Note: the PDK is modified. The flow below ran on ASAP7 with modified .lib files, in which the cells' delays, pin capacitances and power were randomly rescaled. The results are therefore not those of the original ASAP7. The other PDK files (.lef, .gds, wire RC) are unchanged.

[config.mk]
export PLATFORM = asap7
export DESIGN_NAME = nt_node_activity_monitor_flat
export DESIGN_NICKNAME = d
export VERILOG_FILES = /design/src/rtl/nt_monitor_pkg.sv /design/src/rtl/nt_node_activity_monitor_if.sv /design/src/rtl/nt_misr.sv /design/src/rtl/nt_node_activity_monitor.sv /design/src/flat_wrapper.sv
export SDC_FILE = /design/constraint.sdc
export NUM_CORES = 1
export LEC_CHECK = 0
export BUFFER_PORTS_ARGS = -buffer_cell BUFx2_ASAP7_75t_R
export CORE_ASPECT_RATIO = 0.6
export CORE_MARGIN = 3
export CORE_UTILIZATION = 40
export CORNER = TC
export DETAILED_ROUTE_END_ITERATION = 6
export PLACE_DENSITY = 0.57
export REMOVE_ABC_BUFFERS = 1
export SETUP_SLACK_MARGIN = 15.0
export SKIP_LAST_GASP = 1
export SLEW_MARGIN = 20
export SYNTH_ARGS = -nofsm -noshare
export SYNTH_HDL_FRONTEND = slang
export SYNTH_SLANG_ARGS = --single-unit
export TC_NLDM_LIB_FILES = /design/modified/asap7sc7p5t_AO_RVT_TT_nldm_211120.lib /design/modified/asap7sc7p5t_INVBUF_RVT_TT_nldm_220122.lib /design/modified/asap7sc7p5t_OA_RVT_TT_nldm_211120.lib /design/modified/asap7sc7p5t_SIMPLE_RVT_TT_nldm_211120.lib /design/modified/asap7sc7p5t_SEQ_RVT_TT_nldm_220123.lib
[constraint.sdc]
# times in ps, capacitances in fF
create_clock -name I1294 -period 360 [get_ports I1294]
set_input_delay 54 -clock I1294 [delete_from_list [all_inputs] [get_ports I1294]]
set_output_delay 54 -clock I1294 [all_outputs]
set_load 2 [all_outputs]
[src/rtl/nt_monitor_pkg.sv]
// Shared state encoding, MISR defaults and counter helper for the Nt-node activity monitor.
package nt_monitor_pkg;

  typedef enum logic [1:0] {
    IDLE    = 2'd0,
    ARM     = 2'd1,
    OBSERVE = 2'd2,
    HOLD    = 2'd3
  } state_t;

  localparam logic [15:0] DEF_SIG_POLY = 16'h1021;
  localparam logic [15:0] DEF_SIG_SEED = 16'hFFFF;

  function automatic logic [31:0] sat_inc(input logic [31:0] val, input logic [31:0] max_val);
    return (val >= max_val) ? val : val + 32'd1;
  endfunction

endpackage

[src/rtl/nt_node_activity_monitor_if.sv]
// Observation/readout bundle between the activity monitor and its stimulus and collection logic.
interface nt_node_activity_monitor_if #(
  parameter int CNT_W = 16,
  parameter int SIG_W = 16
);

  logic             node_in;
  logic             en;
  logic             win_start;
  logic             rd_req;
  logic             rd_ack;
  logic             busy;
  logic             done;
  logic [CNT_W-1:0] toggle_cnt;
  logic [CNT_W-1:0] low_cnt;
  logic [SIG_W-1:0] signature;
  logic             rare_flag;

  modport master (
    output node_in, en, win_start, rd_req,
    input  rd_ack, busy, done, toggle_cnt, low_cnt, signature, rare_flag
  );

  modport slave (
    input  node_in, en, win_start, rd_req,
    output rd_ack, busy, done, toggle_cnt, low_cnt, signature, rare_flag
  );

endinterface

[src/rtl/nt_misr.sv]
// Serial-input MISR compacting one sampled bit per enabled cycle; result visible one cycle after the shift.
// load wins over shift_en; no backpressure, the caller gates shift_en.
module nt_misr
  import nt_monitor_pkg::*;
#(
  parameter int             SIG_W    = 16,
  parameter logic [SIG_W-1:0] SIG_POLY = SIG_W'(DEF_SIG_POLY),
  parameter logic [SIG_W-1:0] SIG_SEED = SIG_W'(DEF_SIG_SEED)
) (
  input  logic             core_clk,
  input  logic             arst_n,
  input  logic             load,
  input  logic             shift_en,
  input  logic             din,
  output logic [SIG_W-1:0] sig
);

  logic [SIG_W-1:0] feedback;
  logic [SIG_W-1:0] sig_next;

  always_comb begin
    feedback = sig[SIG_W-1] ? SIG_POLY : '0;
    sig_next = {sig[SIG_W-2:0], 1'b0} ^ feedback ^ {{(SIG_W-1){1'b0}}, din};
  end

  always_ff @(posedge core_clk or negedge arst_n) begin
    if (!arst_n) begin
      sig <= '0;
    end else if (load) begin
      sig <= SIG_SEED;
    end else if (shift_en) begin
      sig <= sig_next;
    end
  end

endmodule

[src/rtl/nt_node_activity_monitor.sv]
// Windowed toggle/low counter and MISR on one Nt-node output; done 2+WINDOW cycles after win_start (+1 per en=0 cycle).
// en=0 pauses the window; results held until rd_req, acknowledged by a one-cycle rd_ack.
module nt_node_activity_monitor
  import nt_monitor_pkg::*;
#(
  parameter int               WINDOW      = 256,
  parameter int               CNT_W       = 16,
  parameter int               SIG_W       = 16,
  parameter logic [SIG_W-1:0] SIG_POLY    = SIG_W'(DEF_SIG_POLY),
  parameter logic [SIG_W-1:0] SIG_SEED    = SIG_W'(DEF_SIG_SEED),
  parameter int               RARE_THRESH = 4
) (
  input  logic                        I1294,
  input  logic                        I1301,
  nt_node_activity_monitor_if.slave   mon
);

  localparam int               WIN_W   = $clog2(WINDOW + 1);
  localparam logic [CNT_W-1:0] CNT_MAX = '1;

  state_t           state_q;
  state_t           state_d;
  logic             node_q;
  logic             node_qq;
  logic [WIN_W-1:0] win_q;
  logic [CNT_W-1:0] toggle_q;
  logic [CNT_W-1:0] low_q;
  logic [SIG_W-1:0] sig;
  logic             busy_q;
  logic             done_q;
  logic             rd_ack_q;
  logic             sample;
  logic             win_last;

  // Two-stage input capture runs in every state so the first sample has a real predecessor.
  always_ff @(posedge I1294 or negedge I1301) begin
    if (!I1301) begin
      node_q  <= 1'b0;
      node_qq <= 1'b0;
    end else begin
      node_q  <= mon.node_in;
      node_qq <= node_q;
    end
  end

  assign sample   = (state_q == OBSERVE) && mon.en;
  assign win_last = (win_q == WIN_W'(WINDOW - 1));

  always_comb begin
    state_d = state_q;
    case (state_q)
      IDLE:    if (mon.win_start)       state_d = ARM;
      ARM:                              state_d = OBSERVE;
      OBSERVE: if (sample && win_last)  state_d = HOLD;
      HOLD:    if (mon.rd_req)          state_d = IDLE;
      default:                          state_d = IDLE;
    endcase
  end

  always_ff @(posedge I1294 or negedge I1301) begin
    if (!I1301) begin
      state_q  <= IDLE;
      busy_q   <= 1'b0;
      done_q   <= 1'b0;
      rd_ack_q <= 1'b0;
    end else begin
      state_q  <= state_d;
      busy_q   <= (state_d == ARM) || (state_d == OBSERVE);
      done_q   <= (state_d == HOLD);
      rd_ack_q <= (state_q == HOLD) && mon.rd_req;
    end
  end

  always_ff @(posedge I1294 or negedge I1301) begin
    if (!I1301) begin
      win_q    <= '0;
      toggle_q <= '0;
      low_q    <= '0;
    end else if (state_q == ARM) begin
      win_q    <= '0;
      toggle_q <= '0;
      low_q    <= '0;
    end else if (sample) begin
      win_q <= win_q + WIN_W'(1);
      if (node_q != node_qq) begin
        toggle_q <= CNT_W'(sat_inc(32'(toggle_q), 32'(CNT_MAX)));
      end
      if (!node_q) begin
        low_q <= CNT_W'(sat_inc(32'(low_q), 32'(CNT_MAX)));
      end
    end
  end

  nt_misr #(
    .SIG_W    (SIG_W),
    .SIG_POLY (SIG_POLY),
    .SIG_SEED (SIG_SEED)
  ) u_misr (
    .core_clk (I1294),
    .arst_n   (I1301),
    .load     (state_q == ARM),
    .shift_en (sample),
    .din      (node_q),
    .sig      (sig)
  );

  assign mon.busy       = busy_q;
  assign mon.done       = done_q;
  assign mon.rd_ack     = rd_ack_q;
  assign mon.toggle_cnt = toggle_q;
  assign mon.low_cnt    = low_q;
  assign mon.signature  = sig;
  assign mon.rare_flag  = done_q && (32'(low_q) < 32'(RARE_THRESH));

endmodule

[src/flat_wrapper.sv]
// flat-port wrapper written by rule: the top's interface ports become plain ports
module nt_node_activity_monitor_flat import nt_monitor_pkg::*;
#(
  parameter int               WINDOW      = 256,
  parameter int               CNT_W       = 16,
  parameter int               SIG_W       = 16,
  parameter logic [SIG_W-1:0] SIG_POLY    = SIG_W'(DEF_SIG_POLY),
  parameter logic [SIG_W-1:0] SIG_SEED    = SIG_W'(DEF_SIG_SEED),
  parameter int               RARE_THRESH = 4
)
  (I1294, I1301, mon_node_in, mon_en, mon_win_start, mon_rd_req, mon_rd_ack, mon_busy, mon_done, mon_toggle_cnt, mon_low_cnt, mon_signature, mon_rare_flag);
  nt_node_activity_monitor_if #(.CNT_W(CNT_W), .SIG_W(SIG_W)) mon_i ();
  input  logic I1294;
  input  logic I1301;
  input wire logic [$bits(mon_i.node_in)-1:0] mon_node_in;
  input wire logic [$bits(mon_i.en)-1:0] mon_en;
  input wire logic [$bits(mon_i.win_start)-1:0] mon_win_start;
  input wire logic [$bits(mon_i.rd_req)-1:0] mon_rd_req;
  output wire logic [$bits(mon_i.rd_ack)-1:0] mon_rd_ack;
  output wire logic [$bits(mon_i.busy)-1:0] mon_busy;
  output wire logic [$bits(mon_i.done)-1:0] mon_done;
  output wire logic [$bits(mon_i.toggle_cnt)-1:0] mon_toggle_cnt;
  output wire logic [$bits(mon_i.low_cnt)-1:0] mon_low_cnt;
  output wire logic [$bits(mon_i.signature)-1:0] mon_signature;
  output wire logic [$bits(mon_i.rare_flag)-1:0] mon_rare_flag;
  assign mon_i.node_in = mon_node_in;
  assign mon_i.en = mon_en;
  assign mon_i.win_start = mon_win_start;
  assign mon_i.rd_req = mon_rd_req;
  assign mon_rd_ack = mon_i.rd_ack;
  assign mon_busy = mon_i.busy;
  assign mon_done = mon_i.done;
  assign mon_toggle_cnt = mon_i.toggle_cnt;
  assign mon_low_cnt = mon_i.low_cnt;
  assign mon_signature = mon_i.signature;
  assign mon_rare_flag = mon_i.rare_flag;
  nt_node_activity_monitor #(.WINDOW(WINDOW), .CNT_W(CNT_W), .SIG_W(SIG_W), .SIG_POLY(SIG_POLY), .SIG_SEED(SIG_SEED), .RARE_THRESH(RARE_THRESH)) u_core (.I1294(I1294), .I1301(I1301), .mon(mon_i));
endmodule
[asap7_excerpts/config.mk]
# Some lines of asap7/config.mk
# The design's config.mk overrides what is set with ?=.
export DONT_USE_CELLS          = *x1p*_ASAP7* *xp*_ASAP7*
export DONT_USE_CELLS          += SDF* ICG*
export IO_PLACER_H             ?= M4
export IO_PLACER_V             ?= M5
export MIN_ROUTING_LAYER       ?= M2
export MIN_CLK_ROUTING_LAYER   ?= M4
export MAX_ROUTING_LAYER       ?= M7
[asap7_excerpts/tech.lef]
# Some lines of asap7/lef/asap7_tech_1x_201209.lef
LAYER M1
  TYPE ROUTING ;
  DIRECTION VERTICAL ;
  PITCH 0.036 ;
  WIDTH 0.018 ;
END M1
LAYER M2
  TYPE ROUTING ;
  DIRECTION HORIZONTAL ;
  WIDTH 0.018 ;
  PITCH 0.045 0.036 ;
END M2
LAYER M3
  TYPE ROUTING ;
  DIRECTION VERTICAL ;
  PITCH 0.036 ;
  WIDTH 0.018 ;
END M3
LAYER M4
  TYPE ROUTING ;
  DIRECTION HORIZONTAL ;
  PITCH 0.048 ;
  WIDTH 0.024 ;
END M4
LAYER M5
  TYPE ROUTING ;
  DIRECTION VERTICAL ;
  PITCH 0.048 ;
  WIDTH 0.024 ;
END M5
LAYER M6
  TYPE ROUTING ;
  DIRECTION HORIZONTAL ;
  PITCH 0.064 ;
  WIDTH 0.032 ;
END M6
LAYER M7
  TYPE ROUTING ;
  DIRECTION VERTICAL ;
  PITCH 0.064 ;
  WIDTH 0.032 ;
  TYPE ROUTING ;
  DIRECTION VERTICAL ;
END M7
# Some lines of asap7/lef/asap7sc7p5t_28_R_1x_220121a.lef
SITE asap7sc7p5t
  CLASS CORE ;
  SIZE 0.054 BY 0.270 ;
END asap7sc7p5t
[asap7_excerpts/setRC.tcl]
# Some lines of asap7/setRC.tcl
# Resistance in kohm and capacitance in fF, per um of wire. Final timing uses extracted values instead.
set_layer_rc -layer M2 -resistance 4.62311E-02 -capacitance 1.84542E-01
set_layer_rc -layer M3 -resistance 3.63251E-02 -capacitance 1.53955E-01
set_layer_rc -layer M4 -resistance 2.03083E-02 -capacitance 1.89434E-01
set_layer_rc -layer M5 -resistance 1.93005E-02 -capacitance 1.71593E-01
set_layer_rc -layer M6 -resistance 1.18619E-02 -capacitance 1.76146E-01
set_layer_rc -layer M7 -resistance 1.25311E-02 -capacitance 1.47030E-01
set_wire_rc -signal -resistance 3.23151E-02 -capacitance 1.73323E-01
set_wire_rc -clock -resistance 5.13971E-02 -capacitance 1.44549E-01
[asap7_excerpts/modified/cells.lib]
/* Modified .lib (not the original ASAP7 values) */
/* An excerpt, not the whole library; the values are the modified ones that the flow read. It holds,
   for a selection of cell families, the type with the most total area after synthesis of run 1.
   Some cells of the worst setup path after layout of run 1 are included. Some of that path's arcs
   have their delay table, with only the index points near the path's slews and loads. Of an arc's
   conditions, only those that set its delay on the path are kept. The other tables are samples, cut
   to their first index points. Units and nominal conditions, the same in each file, are given once.
   Other cells, attributes and tables are omitted. */
/* /design/modified/asap7sc7p5t_AO_RVT_TT_nldm_211120.lib (modified) */
library (asap7sc7p5t_AO_RVT_TT_nldm_211120) {
  delay_model : table_lookup;
  capacitive_load_unit (1,ff);
  leakage_power_unit : "1pW";
  time_unit : "1ps";
  voltage_unit : "1V";
  nom_voltage : 0.7;
  lu_table_template (delay_template_7x7_x1) {
    variable_1 : input_net_transition;
    variable_2 : total_output_net_capacitance;
  }
  cell (AO21x1_ASAP7_75t_R) {
    area : 0.08748;
    leakage_power () {
      value : 76.4398;
    }
    pin (Y) {
      direction : output;
      function : "(A1 * A2) + (B)";
      timing () {
        related_pin : "A1";
        timing_sense : positive_unate;
        timing_type : combinational;
        cell_rise (delay_template_7x7_x1) {
          index_1 ("5, 10, 20");
          index_2 ("0.72, 1.44, 2.88");
          values ( \
            "14.1359, 16.9105, 21.9521", \
            "15.0752, 17.8484, 22.8854", \
            "16.8006, 19.5767, 24.6239" \
          );
        }
      }
    }
    pin (A1) {
      direction : input;
      capacitance : 0.489302;
    }
    pin (A2) {
      direction : input;
      capacitance : 0.501618;
    }
    pin (B) {
      direction : input;
      capacitance : 0.502249;
    }
  }
}
/* /design/modified/asap7sc7p5t_INVBUF_RVT_TT_nldm_220122.lib (modified) */
library (asap7sc7p5t_INVBUF_RVT_TT_nldm_211120) {
  lu_table_template (delay_template_7x7_x1) {
    variable_1 : input_net_transition;
    variable_2 : total_output_net_capacitance;
  }
  power_lut_template (power_template_7x7_x1) {
    variable_1 : input_transition_time;
    variable_2 : total_output_net_capacitance;
  }
  cell (BUFx2_ASAP7_75t_R) {
    area : 0.0729;
    leakage_power () {
      value : 69.5773;
    }
    pin (Y) {
      direction : output;
      function : "A";
      timing () {
        related_pin : "A";
        timing_sense : positive_unate;
        timing_type : combinational;
        cell_rise (delay_template_7x7_x1) {
          index_1 ("5, 10, 20");
          index_2 ("1.44, 2.88");
          values ( \
            "15.0824, 18.0353", \
            "16.6656, 19.5565", \
            "19.5428, 22.4532" \
          );
        }
      }
    }
    pin (A) {
      direction : input;
      capacitance : 0.550307;
    }
  }
  cell (INVx1_ASAP7_75t_R) {
    area : 0.04374;
    leakage_power () {
      value : 28.1373;
    }
    pin (Y) {
      direction : output;
      function : "!A";
      timing () {
        related_pin : "A";
        timing_sense : negative_unate;
        timing_type : combinational;
        cell_rise (delay_template_7x7_x1) {
          index_1 ("5, 10");
          index_2 ("0.72, 1.44");
          values ( \
            "5.24943, 7.47935", \
            "6.61151, 8.82808" \
          );
        }
      }
      internal_power () {
        related_pin : "A";
        rise_power (power_template_7x7_x1) {
          index_1 ("5, 10");
          index_2 ("0.72, 1.44");
          values ( \
            "0.109418, 0.112281", \
            "0.104613, 0.107314" \
          );
        }
      }
    }
    pin (A) {
      direction : input;
      capacitance : 0.638526;
    }
  }
}
/* /design/modified/asap7sc7p5t_OA_RVT_TT_nldm_211120.lib (modified) */
library (asap7sc7p5t_OA_RVT_TT_nldm_211120) {
  lu_table_template (delay_template_7x7_x1) {
    variable_1 : input_net_transition;
    variable_2 : total_output_net_capacitance;
  }
  cell (OA21x2_ASAP7_75t_R) {
    area : 0.10206;
    leakage_power () {
      value : 117.363;
    }
    pin (Y) {
      direction : output;
      function : "(A1 * B) + (A2 * B)";
      timing () {
        related_pin : "A1";
        timing_sense : positive_unate;
        timing_type : combinational;
        cell_rise (delay_template_7x7_x1) {
          index_1 ("5, 10, 20");
          index_2 ("1.44, 2.88, 5.76");
          values ( \
            "17.2486, 20.2644, 25.4988", \
            "18.4923, 21.5061, 26.734", \
            "21.1993, 24.1673, 29.4044" \
          );
        }
      }
    }
    pin (A1) {
      direction : input;
      capacitance : 0.532497;
    }
    pin (A2) {
      direction : input;
      capacitance : 0.561495;
    }
    pin (B) {
      direction : input;
      capacitance : 0.549748;
    }
  }
}
/* /design/modified/asap7sc7p5t_SIMPLE_RVT_TT_nldm_211120.lib (modified) */
library (asap7sc7p5t_SIMPLE_RVT_TT_nldm_211120) {
  lu_table_template (delay_template_7x7_x1) {
    variable_1 : input_net_transition;
    variable_2 : total_output_net_capacitance;
  }
  power_lut_template (power_template_7x7_x1) {
    variable_1 : input_transition_time;
    variable_2 : total_output_net_capacitance;
  }
  cell (AND2x4_ASAP7_75t_R) {
    area : 0.1458;
    pin (Y) {
      direction : output;
      function : "(A * B)";
      timing () {
        related_pin : "B";
        timing_sense : positive_unate;
        timing_type : combinational;
        cell_fall (delay_template_7x7_x1) {
          index_1 ("10, 20, 40, 80");
          index_2 ("2.88, 5.76");
          values ( \
            "15.3639, 17.7242", \
            "18.1607, 20.516", \
            "23.0312, 25.4353", \
            "29.8068, 32.4278" \
          );
        }
      }
    }
    pin (A) {
      direction : input;
      capacitance : 1.16601;
    }
    pin (B) {
      direction : input;
      capacitance : 1.12452;
    }
  }
  cell (AND3x1_ASAP7_75t_R) {
    area : 0.08748;
    leakage_power () {
      value : 55.418;
    }
    pin (Y) {
      direction : output;
      function : "(A * B * C)";
    }
    pin (A) {
      direction : input;
      capacitance : 0.672321;
    }
    pin (B) {
      direction : input;
      capacitance : 0.630437;
    }
    pin (C) {
      direction : input;
      capacitance : 0.629611;
    }
  }
  cell (NAND2x1_ASAP7_75t_R) {
    area : 0.08748;
    leakage_power () {
      value : 62.0401;
    }
    pin (Y) {
      direction : output;
      function : "(!A) + (!B)";
      timing () {
        related_pin : "A";
        timing_sense : negative_unate;
        timing_type : combinational;
        cell_rise (delay_template_7x7_x1) {
          index_1 ("5, 10, 20");
          index_2 ("0.72, 1.44");
          values ( \
            "8.71676, 11.2067", \
            "10.1577, 12.7294", \
            "13.2306, 15.7538" \
          );
        }
      }
    }
    pin (A) {
      direction : input;
      capacitance : 1.03969;
    }
    pin (B) {
      direction : input;
      capacitance : 1.03985;
    }
  }
  cell (NOR3x1_ASAP7_75t_R) {
    area : 0.16038;
    leakage_power () {
      value : 78.6962;
    }
    pin (Y) {
      direction : output;
      function : "(!A * !B * !C)";
      timing () {
        related_pin : "A";
        timing_sense : negative_unate;
        timing_type : combinational;
        cell_rise (delay_template_7x7_x1) {
          index_1 ("5, 10, 20");
          index_2 ("0.72, 1.44, 2.88");
          values ( \
            "9.25498, 12.2726, 18.1342", \
            "10.6152, 13.7165, 19.5346", \
            "13.036, 16.6025, 22.4454" \
          );
        }
      }
    }
    pin (A) {
      direction : input;
      capacitance : 1.10531;
    }
    pin (B) {
      direction : input;
      capacitance : 1.0737;
    }
    pin (C) {
      direction : input;
      capacitance : 1.03757;
    }
  }
  cell (OR3x1_ASAP7_75t_R) {
    area : 0.08748;
    leakage_power () {
      value : 78.0413;
    }
    pin (Y) {
      direction : output;
      function : "(A) + (B) + (C)";
      internal_power () {
        related_pin : "C";
        rise_power (power_template_7x7_x1) {
          index_1 ("5, 10, 20");
          index_2 ("0.72, 1.44, 2.88");
          values ( \
            "0.0821086, 0.085544, 0.088508", \
            "0.0790813, 0.0824528, 0.0859546", \
            "0.0759302, 0.0785665, 0.0814476" \
          );
        }
      }
    }
    pin (A) {
      direction : input;
      capacitance : 0.65066;
    }
    pin (B) {
      direction : input;
      capacitance : 0.608368;
    }
    pin (C) {
      direction : input;
      capacitance : 0.608683;
    }
  }
  cell (OR4x1_ASAP7_75t_R) {
    area : 0.10206;
    pin (Y) {
      direction : output;
      function : "(A) + (B) + (C) + (D)";
      timing () {
        related_pin : "D";
        timing_sense : positive_unate;
        timing_type : combinational;
        cell_fall (delay_template_7x7_x1) {
          index_1 ("20, 40");
          index_2 ("0.72, 1.44, 2.88");
          values ( \
            "49.0408, 54.0988, 62.2794", \
            "53.2719, 58.3152, 66.4543" \
          );
        }
      }
    }
    pin (A) {
      direction : input;
      capacitance : 0.655793;
    }
    pin (B) {
      direction : input;
      capacitance : 0.60704;
    }
    pin (C) {
      direction : input;
      capacitance : 0.602555;
    }
    pin (D) {
      direction : input;
      capacitance : 0.623955;
    }
  }
  cell (OR4x2_ASAP7_75t_R) {
    area : 0.11664;
    pin (Y) {
      direction : output;
      function : "(A) + (B) + (C) + (D)";
      timing () {
        related_pin : "D";
        timing_sense : positive_unate;
        timing_type : combinational;
        cell_fall (delay_template_7x7_x1) {
          index_1 ("20, 40, 80");
          index_2 ("2.88, 5.76, 11.52");
          values ( \
            "65.7799, 74.9854, 89.8474", \
            "69.9645, 79.1394, 94.0458", \
            "77.0087, 86.3402, 101.231" \
          );
        }
      }
    }
    pin (A) {
      direction : input;
      capacitance : 0.653677;
    }
    pin (B) {
      direction : input;
      capacitance : 0.606735;
    }
    pin (C) {
      direction : input;
      capacitance : 0.603156;
    }
    pin (D) {
      direction : input;
      capacitance : 0.622312;
    }
  }
  cell (TIEHIx1_ASAP7_75t_R) {
    area : 0.04374;
    leakage_power () {
      value : 0.543636;
    }
    pin (H) {
      direction : output;
      function : "1";
    }
  }
  cell (XNOR2x1_ASAP7_75t_R) {
    area : 0.17496;
    pin (Y) {
      direction : output;
      function : "(A * B) + (!A * !B)";
      timing () {
        related_pin : "B";
        timing_sense : positive_unate;
        timing_type : combinational;
        when : "A";
        cell_fall (delay_template_7x7_x1) {
          index_1 ("40, 80");
          index_2 ("0.72, 1.44, 2.88");
          values ( \
            "34.195, 37.1581, 42.6038", \
            "43.8137, 46.8797, 52.3622" \
          );
        }
      }
    }
    pin (A) {
      direction : input;
      capacitance : 1.61073;
    }
    pin (B) {
      direction : input;
      capacitance : 1.60733;
    }
  }
  cell (XNOR2x2_ASAP7_75t_R) {
    area : 0.16038;
    leakage_power () {
      value : 130.095;
    }
    pin (Y) {
      direction : output;
      function : "(A * B) + (!A * !B)";
    }
    pin (A) {
      direction : input;
      capacitance : 1.03101;
    }
    pin (B) {
      direction : input;
      capacitance : 0.996769;
    }
  }
}
/* /design/modified/asap7sc7p5t_SEQ_RVT_TT_nldm_220123.lib (modified) */
library (asap7sc7p5t_SEQ_RVT_TT_nldm_220123) {
  lu_table_template (delay_template_7x7) {
    variable_1 : input_net_transition;
    variable_2 : total_output_net_capacitance;
  }
  power_lut_template (passive_power_template_7x1) {
    variable_1 : input_transition_time;
  }
  cell (DFFASRHQNx1_ASAP7_75t_R) {
    area : 0.37908;
    leakage_power () {
      value : 271.242;
    }
    pin (QN) {
      direction : output;
      function : "IQN";
      timing () {
        related_pin : "CLK";
        timing_sense : non_unate;
        timing_type : rising_edge;
        cell_fall (delay_template_7x7) {
          index_1 ("5, 10, 20");
          index_2 ("1.44, 2.88");
          values ( \
            "53.4824, 61.8388", \
            "55.0693, 63.4298", \
            "58.1595, 66.5217" \
          );
        }
      }
    }
    pin (CLK) {
      direction : input;
      capacitance : 0.509189;
      internal_power () {
        when : "(!D * !RESETN * !SETN * !QN)";
        rise_power (passive_power_template_7x1) {
          index_1 ("5, 10");
          values ( \
            "0.216281, 0.213927" \
          );
        }
      }
    }
    pin (D) {
      direction : input;
      capacitance : 0.617847;
    }
    pin (RESETN) {
      direction : input;
      capacitance : 0.813769;
    }
    pin (SETN) {
      direction : input;
      capacitance : 1.1874;
    }
    ff (IQN,IQNN) {
      clear : "!SETN";
      clocked_on : "CLK";
      next_state : "!D";
      preset : "!RESETN";
    }
  }
}
(results with the modified .lib)
# Yosys cells after proc, flatten, opt, wreduce, memory -nomap -nowiden
# Index checks and enable logic that the tools add are counted.
# word_totals
register_bits,64
inputBits,6
output_inout_bits,52
word_cells,56
# classes
addsub,3
order_cmp,3
eq_ne,11
mux,17
n_bitwise,2
n_reduce_logical,10
# op_table
cell,count
$mux 16,10
$add 16x1->16 const B,2
$ge 16x16->1 const B,2
$mux 9,2
$lt 16x3->1 const B,1
$xor 16x1->16,1
$xor 16x16->16,1
$mux 13,1
$add 9x1->9 const B,1
$eq 9x8->1 const B,1
$eq 2x2->1 const B,4
$pmux 2 s4,1
$mux 2,3
$ne 2x2->1 const B,3
$reduce_and 3->1,2
$eq 2x1->1 const B,2
$logic_and 1x1->1,4
$reduce_bool 2->1,2
$logic_not 2->1,1
$logic_or 1x1->1,1
$ne 1x1->1,1

# Depth between registers and ports, before layout
# Gate-level depths: netlist of run 1.
# depth
ltp_word,7
depth_mapped,8
ltp_nobuf,5

# By module
# A second synthesis of run 1 with hierarchy kept.
# unflattened
hier_cells,364
area_unflattened_um2,50.884
# by_module_without_submodules
mod,n_inst,cells_each,area_each_um2,seq_area_each_um2
nt_node_activity_monitor,1,276,39.002,18.196
nt_misr,1,88,11.883,6.065

# Worst setup path before layout of run 1
# Ideal clock, no wire load.
# synth_timing
path_kind,register to register
from,register u_core.toggle_q[0] (netlist: u_core.mon.toggle_cnt[0])
to,register u_core.toggle_q[9] (netlist: u_core.mon.toggle_cnt[9])
setup_time_ps,16.8
t_arrival_ps,322.1
required_time_ps,343.2
slack_ps,21.1
path_stages_with_launch,7
path_buffers,1
path_cell_list,DFFASRHQNx1 -> OR4x1 -> OR4x2 -> OR4x2 -> OAI21x1 -> OA211x2 -> BUFx3
# synth_between
elab_chain_len,5
word_cells_on_any_way,8
# synth_lines
element,line,text
from (decl),nt_node_activity_monitor.sv:26,logic [CNT_W-1:0] toggle_q;
from (signal assigned),nt_node_activity_monitor.sv:86,"toggle_q <= CNT_W'(sat_inc(32'(toggle_q), 32'(CNT_MAX)));"
$add 16x1->16,nt_monitor_pkg.sv:15,return (val >= max_val) ? val : val + 32'd1;
$mux 16,nt_monitor_pkg.sv:15,
$mux 16,nt_node_activity_monitor.sv:85,if (node_q != node_qq) begin
$mux 16,nt_node_activity_monitor.sv:83,end else if (sample) begin
$mux 16,nt_node_activity_monitor.sv:79,end else if (state_q == ARM) begin
# Parallel ways exist; a longest one is shown, timed or not. The select of a mux whose other input is x is not followed.
# A chain may end at the register's enable or synchronous reset.

# Worst setup path in the final report of run 1
# layout_timing
from,register u_core.toggle_q[3] (netlist: u_core.mon.toggle_cnt[3])
to,register u_core.toggle_q[8] (netlist: u_core.mon.toggle_cnt[8])
# The elaborated chain is that of the path after synthesis.

# The excerpt's cells in the synthesized netlist of run 1
# synth_cells_by_type
lib_cell,count,total_area_um2
DFFASRHQNx1,64,24.261
INVx1,64,2.799
OR3x1,32,2.799
AND3x1,25,2.187
OA21x2,21,2.143
NAND2x1,16,1.400
OR4x1,13,1.327
BUFx2,17,1.239
AO21x1,12,1.050
NOR3x1,5,0.802
XNOR2x2,5,0.802
OR4x2,3,0.350
XNOR2x1,2,0.350
AND2x4,1,0.146
TIEHIx1,1,0.044
types not in the excerpt (15),71,7.669
all cells,352,49.368

# Slew, load and delay along the final worst setup path of run 1
# Extracted parasitics: loads include the wires, and delays are computed at the effective capacitance, not at the whole load.
# layout_launch
path_kind,register to register
launch_clock_arrival_ps,53.6
# layout_path_arcs
lib_cell,arc,edge_in_out,wire_delay_in_ps,input_slew_ps,output_load_fF,arc_delay_ps
DFFASRHQNx1,CLK to QN,rise to fall,0.0,18.7,2.47,63.7
OR4x1,D to Y,fall to fall,0.1,32.8,1.49,57.0
OR4x2,D to Y,fall to fall,0.1,24.4,4.43,71.3
OR4x2,D to Y,fall to fall,0.7,36.8,6.83,80.6
XNOR2x1,B to Y,fall to fall,1.5,47.0,1.19,37.8
AND2x4,B to Y,fall to fall,0.1,21.6,0.82,16.9
# layout_path_end
t_arrival_ps,383.4
required_time_ps,409.6
slack_ps,26.2

(results with the modified .lib)
==> results.yml, run 1 <==
final_layout:
  syn_to_final_growth_pct: 21.29
  multi_input_area_sq_um: 20.85
  fin_area_sq_um: 59.88
  nets: 491
  nFillCells: 673
  antennaDiodeCount: 0
  regArea_sq_um: 24.26
  drive_gt1_share_pct: 30.18
  fin_util_pct: 51.66
route:
  dr.pass1.iters: 3
  wl_microns: 1124
  wl_per_cell_microns: 2.055
  drc: 0
  vias_per_cell: 6.620
  drt_iter0_drc: 105
  postRouteAntennaNets: 0
  vias: 3621
global_routing:
  grt-busiest-layer: "M2"
  m3_usage_pct: 7.660
  grt_overflow: 0
  m4_usage_pct: 2.761
  grt_pass1_vias: 3235
  grt_use_total_pct: 4.604
  grt_max_degree: 37
  grt_use_m2_pct: 10.97
  grt_pass1_wl_microns: 1736
synth:
  avgSynthCellArea_sq_um: 0.1403
  synthAdderAreaFrac_pct: 0
  yosysTopAreaCellShare_pct: 49.14
  synth_compound_area_share_pct: 14.21
  synth_comb_area_leader: "simple AND/OR/NAND/NOR gates"
  synth_area_sq_um: 49.37
  ys_warn_count: 1
  synth_area_leaders: "DFFASRHQNx1 (49%), INVx1 (5.7%), OR3x1 (5.7%), AND3x1 (4.4%), OA21x2 (4.3%)"
  synth.distinct_cells: 30
  synthSimpleGateAreaFrac_pct: 25.04
  synth-seq-cells: 64
  ys_seq_area_share_pct: 49.14
  yosys.area.top_type: "DFFASRHQNx1"
  synth_xor_area_share_pct: 2.983
  syn_inst: 352
clock_network:
  insertion_delay_ps: 54
  root_buffer: "BUFx4"
  htreeDepth: 3
  clock_path_buffers: 2
  cts_buffers: 9
  clock-sinks: 64
  cts.clk_slew.worst_paths_ps: 19
  cts_resized: 0
  cts_tree: "done"
place:
  port_buffers: 57
  dp_hpwl_microns: 865.6
  post-place-ws_ps: 25.08
  placed_cell_area_sq_um: 58.25
  gp_congestion: 0.5322
power_and_ir_drop:
  p_leak_nw: 30.78
  ir_worst_vdd_uv: 3090
  power_density_nw_per_um2: 11710
die:
  fp.dieW_microns: 20.34
  start_util_pct: 42.59
  fp-row-count: 30
  fp.dieArea_sq_um: 297.1
  core-area_sq_um: 115.9
  die_y_microns: 14.61
  io_pins: 58
timing:
  drv_slew: 0
  finClkSkew_ps: 3.472
  hold_viol_final: 0
  setup_ws_ps: 26.16
  rsz0062_at_grt: "no"
  fin_crit_sh_pct: 92.73
  fin_setup_tns_ps: 0
  tightest_slew_ps: 171.8
  fin_crit_ps: 333.8
  setup_viol: 0
  relSlewSlack_pct: 46.31
  fmax_ghz: 2.995
setup_path:
  required_ps: 410
  slowest_stage: "OR4x2"
  cp.arrival_ps: 383
  rr_endpoint: "u_core.mon.toggle_cnt[8]$_DFFE_PN0P_"
  path_cells: "OR4x1, OR4x2, OR4x2, XNOR2x1, AND2x4"
  startpoint_type: "flop"
  max_stage_delay_ps: 81
  critical_path_class: "flop to flop"
  crit_path_end_kind: "flop"
  rr_worst_depth: 5
  cp_max_fo: 7
  path_buf_inv: 0
  reg2reg_from: "u_core.mon.toggle_cnt[3]$_DFFE_PN0P_"
  reg2reg_slack_ps: 26
  cpMostUsedCell: "OR4x2"
  critPathTopFamily: "simple AND/OR/NAND/NOR gates"
hold_path:
  hp-start: "mon_node_in"
  hp-class: "input pin to flop"
  hold_end: "u_core.node_q$_DFF_PN0_"
  worstHoldPathCells: 2
job:
  cap_violations: 0
status:
  outcome: "finished clean"
## layer usage
metal  wire (microns)  part of all wire (%)
M6                  0                     0
M7                  0                     0
M2                489                    44
M5                 44                   3.9
M3                471                    42
M4                120                    11
## placed cells by master, fill, tap and decap left out, types with 9 or more instances in the layout
cell type    synthesis  layout
NOR2x1               9       9
BUFx2               17      58
BUFx3                2      19
NAND2x1             16      16
OAI21x1             16      16
DFFASRHQNx1         64      64
TIEHIx1              1      64
OR2x2                9       9
OR3x1               32      32
OA21x2              21      21
AND3x1              25      25
INVx1               64      64
OR4x1               13      13
AO21x1              12      12
BUFx4                0       9
## power breakdown
group	switching (mW)	internal (mW)	leakage, nW
registers	0.0368	0.191	9.81
clock network	0.0736	0.0687	0.826
logic	0.177	0.154	20.1
total	0.287	0.414	30.8
## worst reg2reg max path: stages (launching register included)
cell         delay [ps]
DFFASRHQNx1          64
OR4x1                57
OR4x2                71
OR4x2                81
XNOR2x1              39
AND2x4               17
## logic make-up (layout without fill, tap and decap cells)
kind of cell    after synthesis  after routing
buf+inv                      83            155
flops                        64             64
compound gates               65             65
simple gates                130            130
other cells                   1             64
xor+xnor                      9              9
## state kept, by name, summed over array words and instances, names as in the netlist, 2 cells and up
name,cells
u_core.state_q,2
u_core.u_misr.sig,16
u_core.mon.low_cnt,16
u_core.win_q,9
u_core.mon.toggle_cnt,16
## worst max-delay path by stage
stage	startpoint	endpoint	cells past startpoint
2_1_floorplan	u_core.mon.low_cnt[0]$_DFFE_PN0P_	u_core.mon.low_cnt[8]$_DFFE_PN0P_	5
3_3_place_gp	u_core.mon.toggle_cnt[3]$_DFFE_PN0P_	u_core.mon.toggle_cnt[8]$_DFFE_PN0P_	5
3_5_place_dp	u_core.mon.toggle_cnt[3]$_DFFE_PN0P_	u_core.mon.toggle_cnt[8]$_DFFE_PN0P_	5
4_1_cts	u_core.mon.toggle_cnt[3]$_DFFE_PN0P_	u_core.mon.toggle_cnt[8]$_DFFE_PN0P_	5
5_1_grt	u_core.mon.toggle_cnt[3]$_DFFE_PN0P_	u_core.mon.toggle_cnt[8]$_DFFE_PN0P_	5
6_report	u_core.mon.toggle_cnt[3]$_DFFE_PN0P_	u_core.mon.toggle_cnt[8]$_DFFE_PN0P_	5
## synth_stat cells, drive strengths merged
library cell	n
AO32	1
NOR2	9
NAND2	16
AOI21	6
OR2	9
XOR2	2
INV	64
AND5	2
AND2	7
AND3	25
DFFASRHQN	64
NOR3	5
OR5	5
OA21	21
OR3	32
AOI211	1
AO21	12
AOI22	1
OR4	16
XNOR2	7
AND4	4
BUF	19
OAI21	16
TIEHI	1
OA211	7
## per-stage QoR
stage	hold WS, ps	total power [mW]	std cells
3_3_place_gp	59.43	0.5640	531
5_1_grt	13.72	0.7342	547
4_1_cts	0.3114	0.7087	544
3_5_place_dp	58.60	0.5657	531
2_1_floorplan	34.53	0.4554	396
6_report	17.62	0.7011	547
## area by class of cell
cell class,count,share of cell area [%]
sequential,64,40.52
clock buffer,13,2.313
inverter,64,4.675
timing repair buffer,78,10.08
multi-input combinational,204,34.82
tie,64,4.675
tap,60,2.922
## what timing repair did
item	4_1_cts	5_1_grt
setup buffers	0	2
hold buffers	0	1
setup endpoints to repair	0	1
hold endpoints to repair	0	1
(Power assumes the default switching activity.)
==> run 2: changes to the inputs <==
--- a/config.mk
+++ b/config.mk
@@ -5,6 +5,7 @@
 export SDC_FILE = /design/constraint.sdc
 export NUM_CORES = 1
 export LEC_CHECK = 0
+export ABC_AREA = 1
 export BUFFER_PORTS_ARGS = -buffer_cell BUFx2_ASAP7_75t_R
 export CORE_ASPECT_RATIO = 0.6
 export CORE_MARGIN = 3
(results with the modified .lib)
==> run 2 against run 1 <==
Against the previous run: core utilization fell by 2.4 points; clock power rose by 17%; cell area rose by 5.6%; final cell count rose by 4.0%; combinational power fell by 6.0%; via count fell by 3.0%; wire length fell by 6.3%; flip-flop and latch count did not move; largest power group unchanged; register-to-register slack improved by 53 ps; worst hold slack got worse by 7.7 ps; fmax rose by 19%.
==> results.yml, run 2 <==
clock_network:
  clock_path_buffers: 2
  cts_buffers: 9
  cts.clk_slew.worst_paths_ps: 18
  htreeDepth: 3
  root_buffer: "BUFx4"
  cts_resized: 0
  clock-sinks: 64
  cts_tree: "done"
  cts_setup_buffers: 0
  insertion_delay_ps: 55
  postCtsHoldBufs: 1
synth:
  yosys.area.top_type: "DFFASRHQNx1"
  ys_warn_count: 1
  ys_seq_area_share_pct: 45.54
  synth_common_cells: "INVx1 (76), DFFASRHQNx1 (64), NOR2x1 (32)"
  avgSynthCellArea_sq_um: 0.1421
  synth_area_leaders: "DFFASRHQNx1 (46%), INVx1 (6.2%), OAI21x1 (6.1%), NOR2x1 (5.3%), AOI22x1 (3.6%)"
  synth_flop_cell: "DFFASRHQNx1"
  yosysTopAreaCellShare_pct: 45.54
  synth-seq-cells: 64
  syn_inst: 375
  yosysMostFrequentCell: "INVx1"
  synth_area_sq_um: 53.28
  synth.distinct_cells: 33
  synth-async-reset-ratio_pct: 100.0
timing:
  fin_crit_sh_pct: 77.94
  drv_slew: 0
  hold_viol_final: 0
  setup_viol: 0
  fmax_ghz: 3.564
  fin_setup_tns_ps: 0
  rsz0062_at_grt: "no"
  finClkSkew_ps: 3.963
  tightest_slew_ps: 142.2
  relSlewSlack_pct: 55.55
  fin_crit_ps: 280.6
place:
  placed_cell_area_sq_um: 61.37
  gp_congestion: 0.5274
  dp_hpwl_microns: 841.4
  port_buffers: 57
setup_path:
  reg2reg_from: "u_core.state_q[1]$_DFF_PN0_"
  crit_path_end_kind: "flop"
  startpoint_type: "flop"
  slowest_stage: "DFFASRHQNx1"
  setup.worst_path.start: "u_core.state_q[1]$_DFF_PN0_"
  required_ps: 396
  critPathTopFamily: "flip-flops"
  max_stage_delay_ps: 69
  cpMostUsedCell: "OAI21x1"
  cp_max_fo: 28
  path_cells: "INVx3, AND3x4, AND2x2, INVx2, AOI21x1, BUFx6f, OAI21x1, OAI21x1"
  path_buf_inv: 3
  critical_path_class: "flop to flop"
  cp.arrival_ps: 316
final_layout:
  final_common_cell: "INVx1"
  fin_area_sq_um: 63.22
  syn_to_final_growth_pct: 18.67
  nFillCells: 726
  final_cell_mix: "INVx1 (76), DFFASRHQNx1 (64), TIEHIx1 (64), BUFx2 (60), NOR2x1 (32)"
  antennaDiodeCount: 0
  drive_gt1_share_pct: 27.72
  fin_util_pct: 49.27
  nets: 506
route:
  postRouteAntennaNets: 0
  dr.pass1.iters: 3
  m4WireLength_microns: 116
  drc: 0
  wl_microns: 1053
  m2_length_microns: 470
  vias: 3512
  drt_iter0_drc: 76
  highest_layer: "M5"
  vias_per_cell: 6.172
  wl_per_cell_microns: 1.851
  wl_m3_microns: 438
hold_path:
  hp-start: "mon_rd_req"
  hp-class: "input pin to flop"
global_routing:
  grt_max_degree: 34
  grt_pass1_vias: 3253
  grt_use_total_pct: 4.190
  grt_overflow: 0
  grt_pass1_wl_microns: 1704
die:
  io_pins: 58
  core-area_sq_um: 128.3
  fp-row-count: 32
  fp.dieW_microns: 20.90
  die_y_microns: 14.94
  start_util_pct: 41.52
  fp.dieArea_sq_um: 312.2
status:
  outcome: "finished clean"
job:
  cap_violations: 0
power_and_ir_drop:
  ir_worst_vdd_uv: 4353
  p_leak_nw: 31.98
  power_density_nw_per_um2: 11320
## run 2: worst register-to-register path, stage by stage (launching register included)
cell	delay [ps]
DFFASRHQNx1	69
INVx3	18
AND3x4	36
AND2x2	40
INVx2	8
AOI21x1	34
BUFx6f	36
OAI21x1	15
OAI21x1	7
## run 2: layout make-up
| cell class | count | area (sq um) | share of cell area (%) |
|---|---|---|---|
| multi-input cells | 218 | 24.13 | 38.17 |
| repair buffers | 61 | 4.607 | 7.288 |
| tie cells | 64 | 2.799 | 4.428 |
| clock inverters | 1 | 0.07290 | 0.1153 |
| well taps | 64 | 1.866 | 2.952 |
| clock buffers | 15 | 1.706 | 2.698 |
| inverters | 82 | 3.776 | 5.973 |
| flip-flops and latches | 64 | 24.26 | 38.38 |
## run 2: routing by layer
| layer | global-route usage (%) | vias up |
|---|---|---|
| M7 | 0 | - |
| M6 | 0 | 0 |
| M5 | 0.9503 | 0 |
| M4 | 2.513 | 38 |
| M3 | 6.999 | 148 |
| M2 | 10.17 | 1949 |
| M1 | - | 1377 |
## run 2: path summary, 6_finish.rpt
check / cells past startpoint / slack, ps / end
setup / recovery: 8 / 79 / u_core.mon.low_cnt[14]$_DFFE_PN0P_
hold / removal: 2 / 10 / u_core.state_q[1]$_DFF_PN0_
setup reg to reg: 8 / 79 / u_core.mon.low_cnt[14]$_DFFE_PN0P_
hold reg to reg: 1 / 50 / u_core.mon.toggle_cnt[14]$_DFFE_PN0P_
max in group asynchronous: 2 / 249 / u_core.mon.low_cnt[11]$_DFFE_PN0P_
min in group asynchronous: 1 / 21 / u_core.mon.low_cnt[7]$_DFFE_PN0P_
## run 2: power by group
part           switching (mW)  internal [mW]
combinational           0.187          0.124
sequential             0.0519          0.186
clock                  0.0770         0.0889
total                   0.316          0.400
## run 2: logic make-up after synthesis
logic type,Yosys count,share of synthesized area (%)
AND/OR/NAND/NOR,120,22.58
buffers and inverters,92,9.086
AO/OA/AOI/OAI,86,19.10
flip-flops,64,45.54
XOR/XNOR,12,3.612
other,1,0.08210
## run 2: stage by stage
step	total power [mW]	hold WS [ps]	std cells	worst slack, ps
finish	0.7155	9.958	569	79.42
global route	0.7517	6.612	569	70.10
CTS	0.7266	7.611	569	80.20
detailed placement	0.5606	51.17	552	77.30
global placement	0.5578	51.12	552	81.34
floorplan	0.4719	34.53	428	48.63
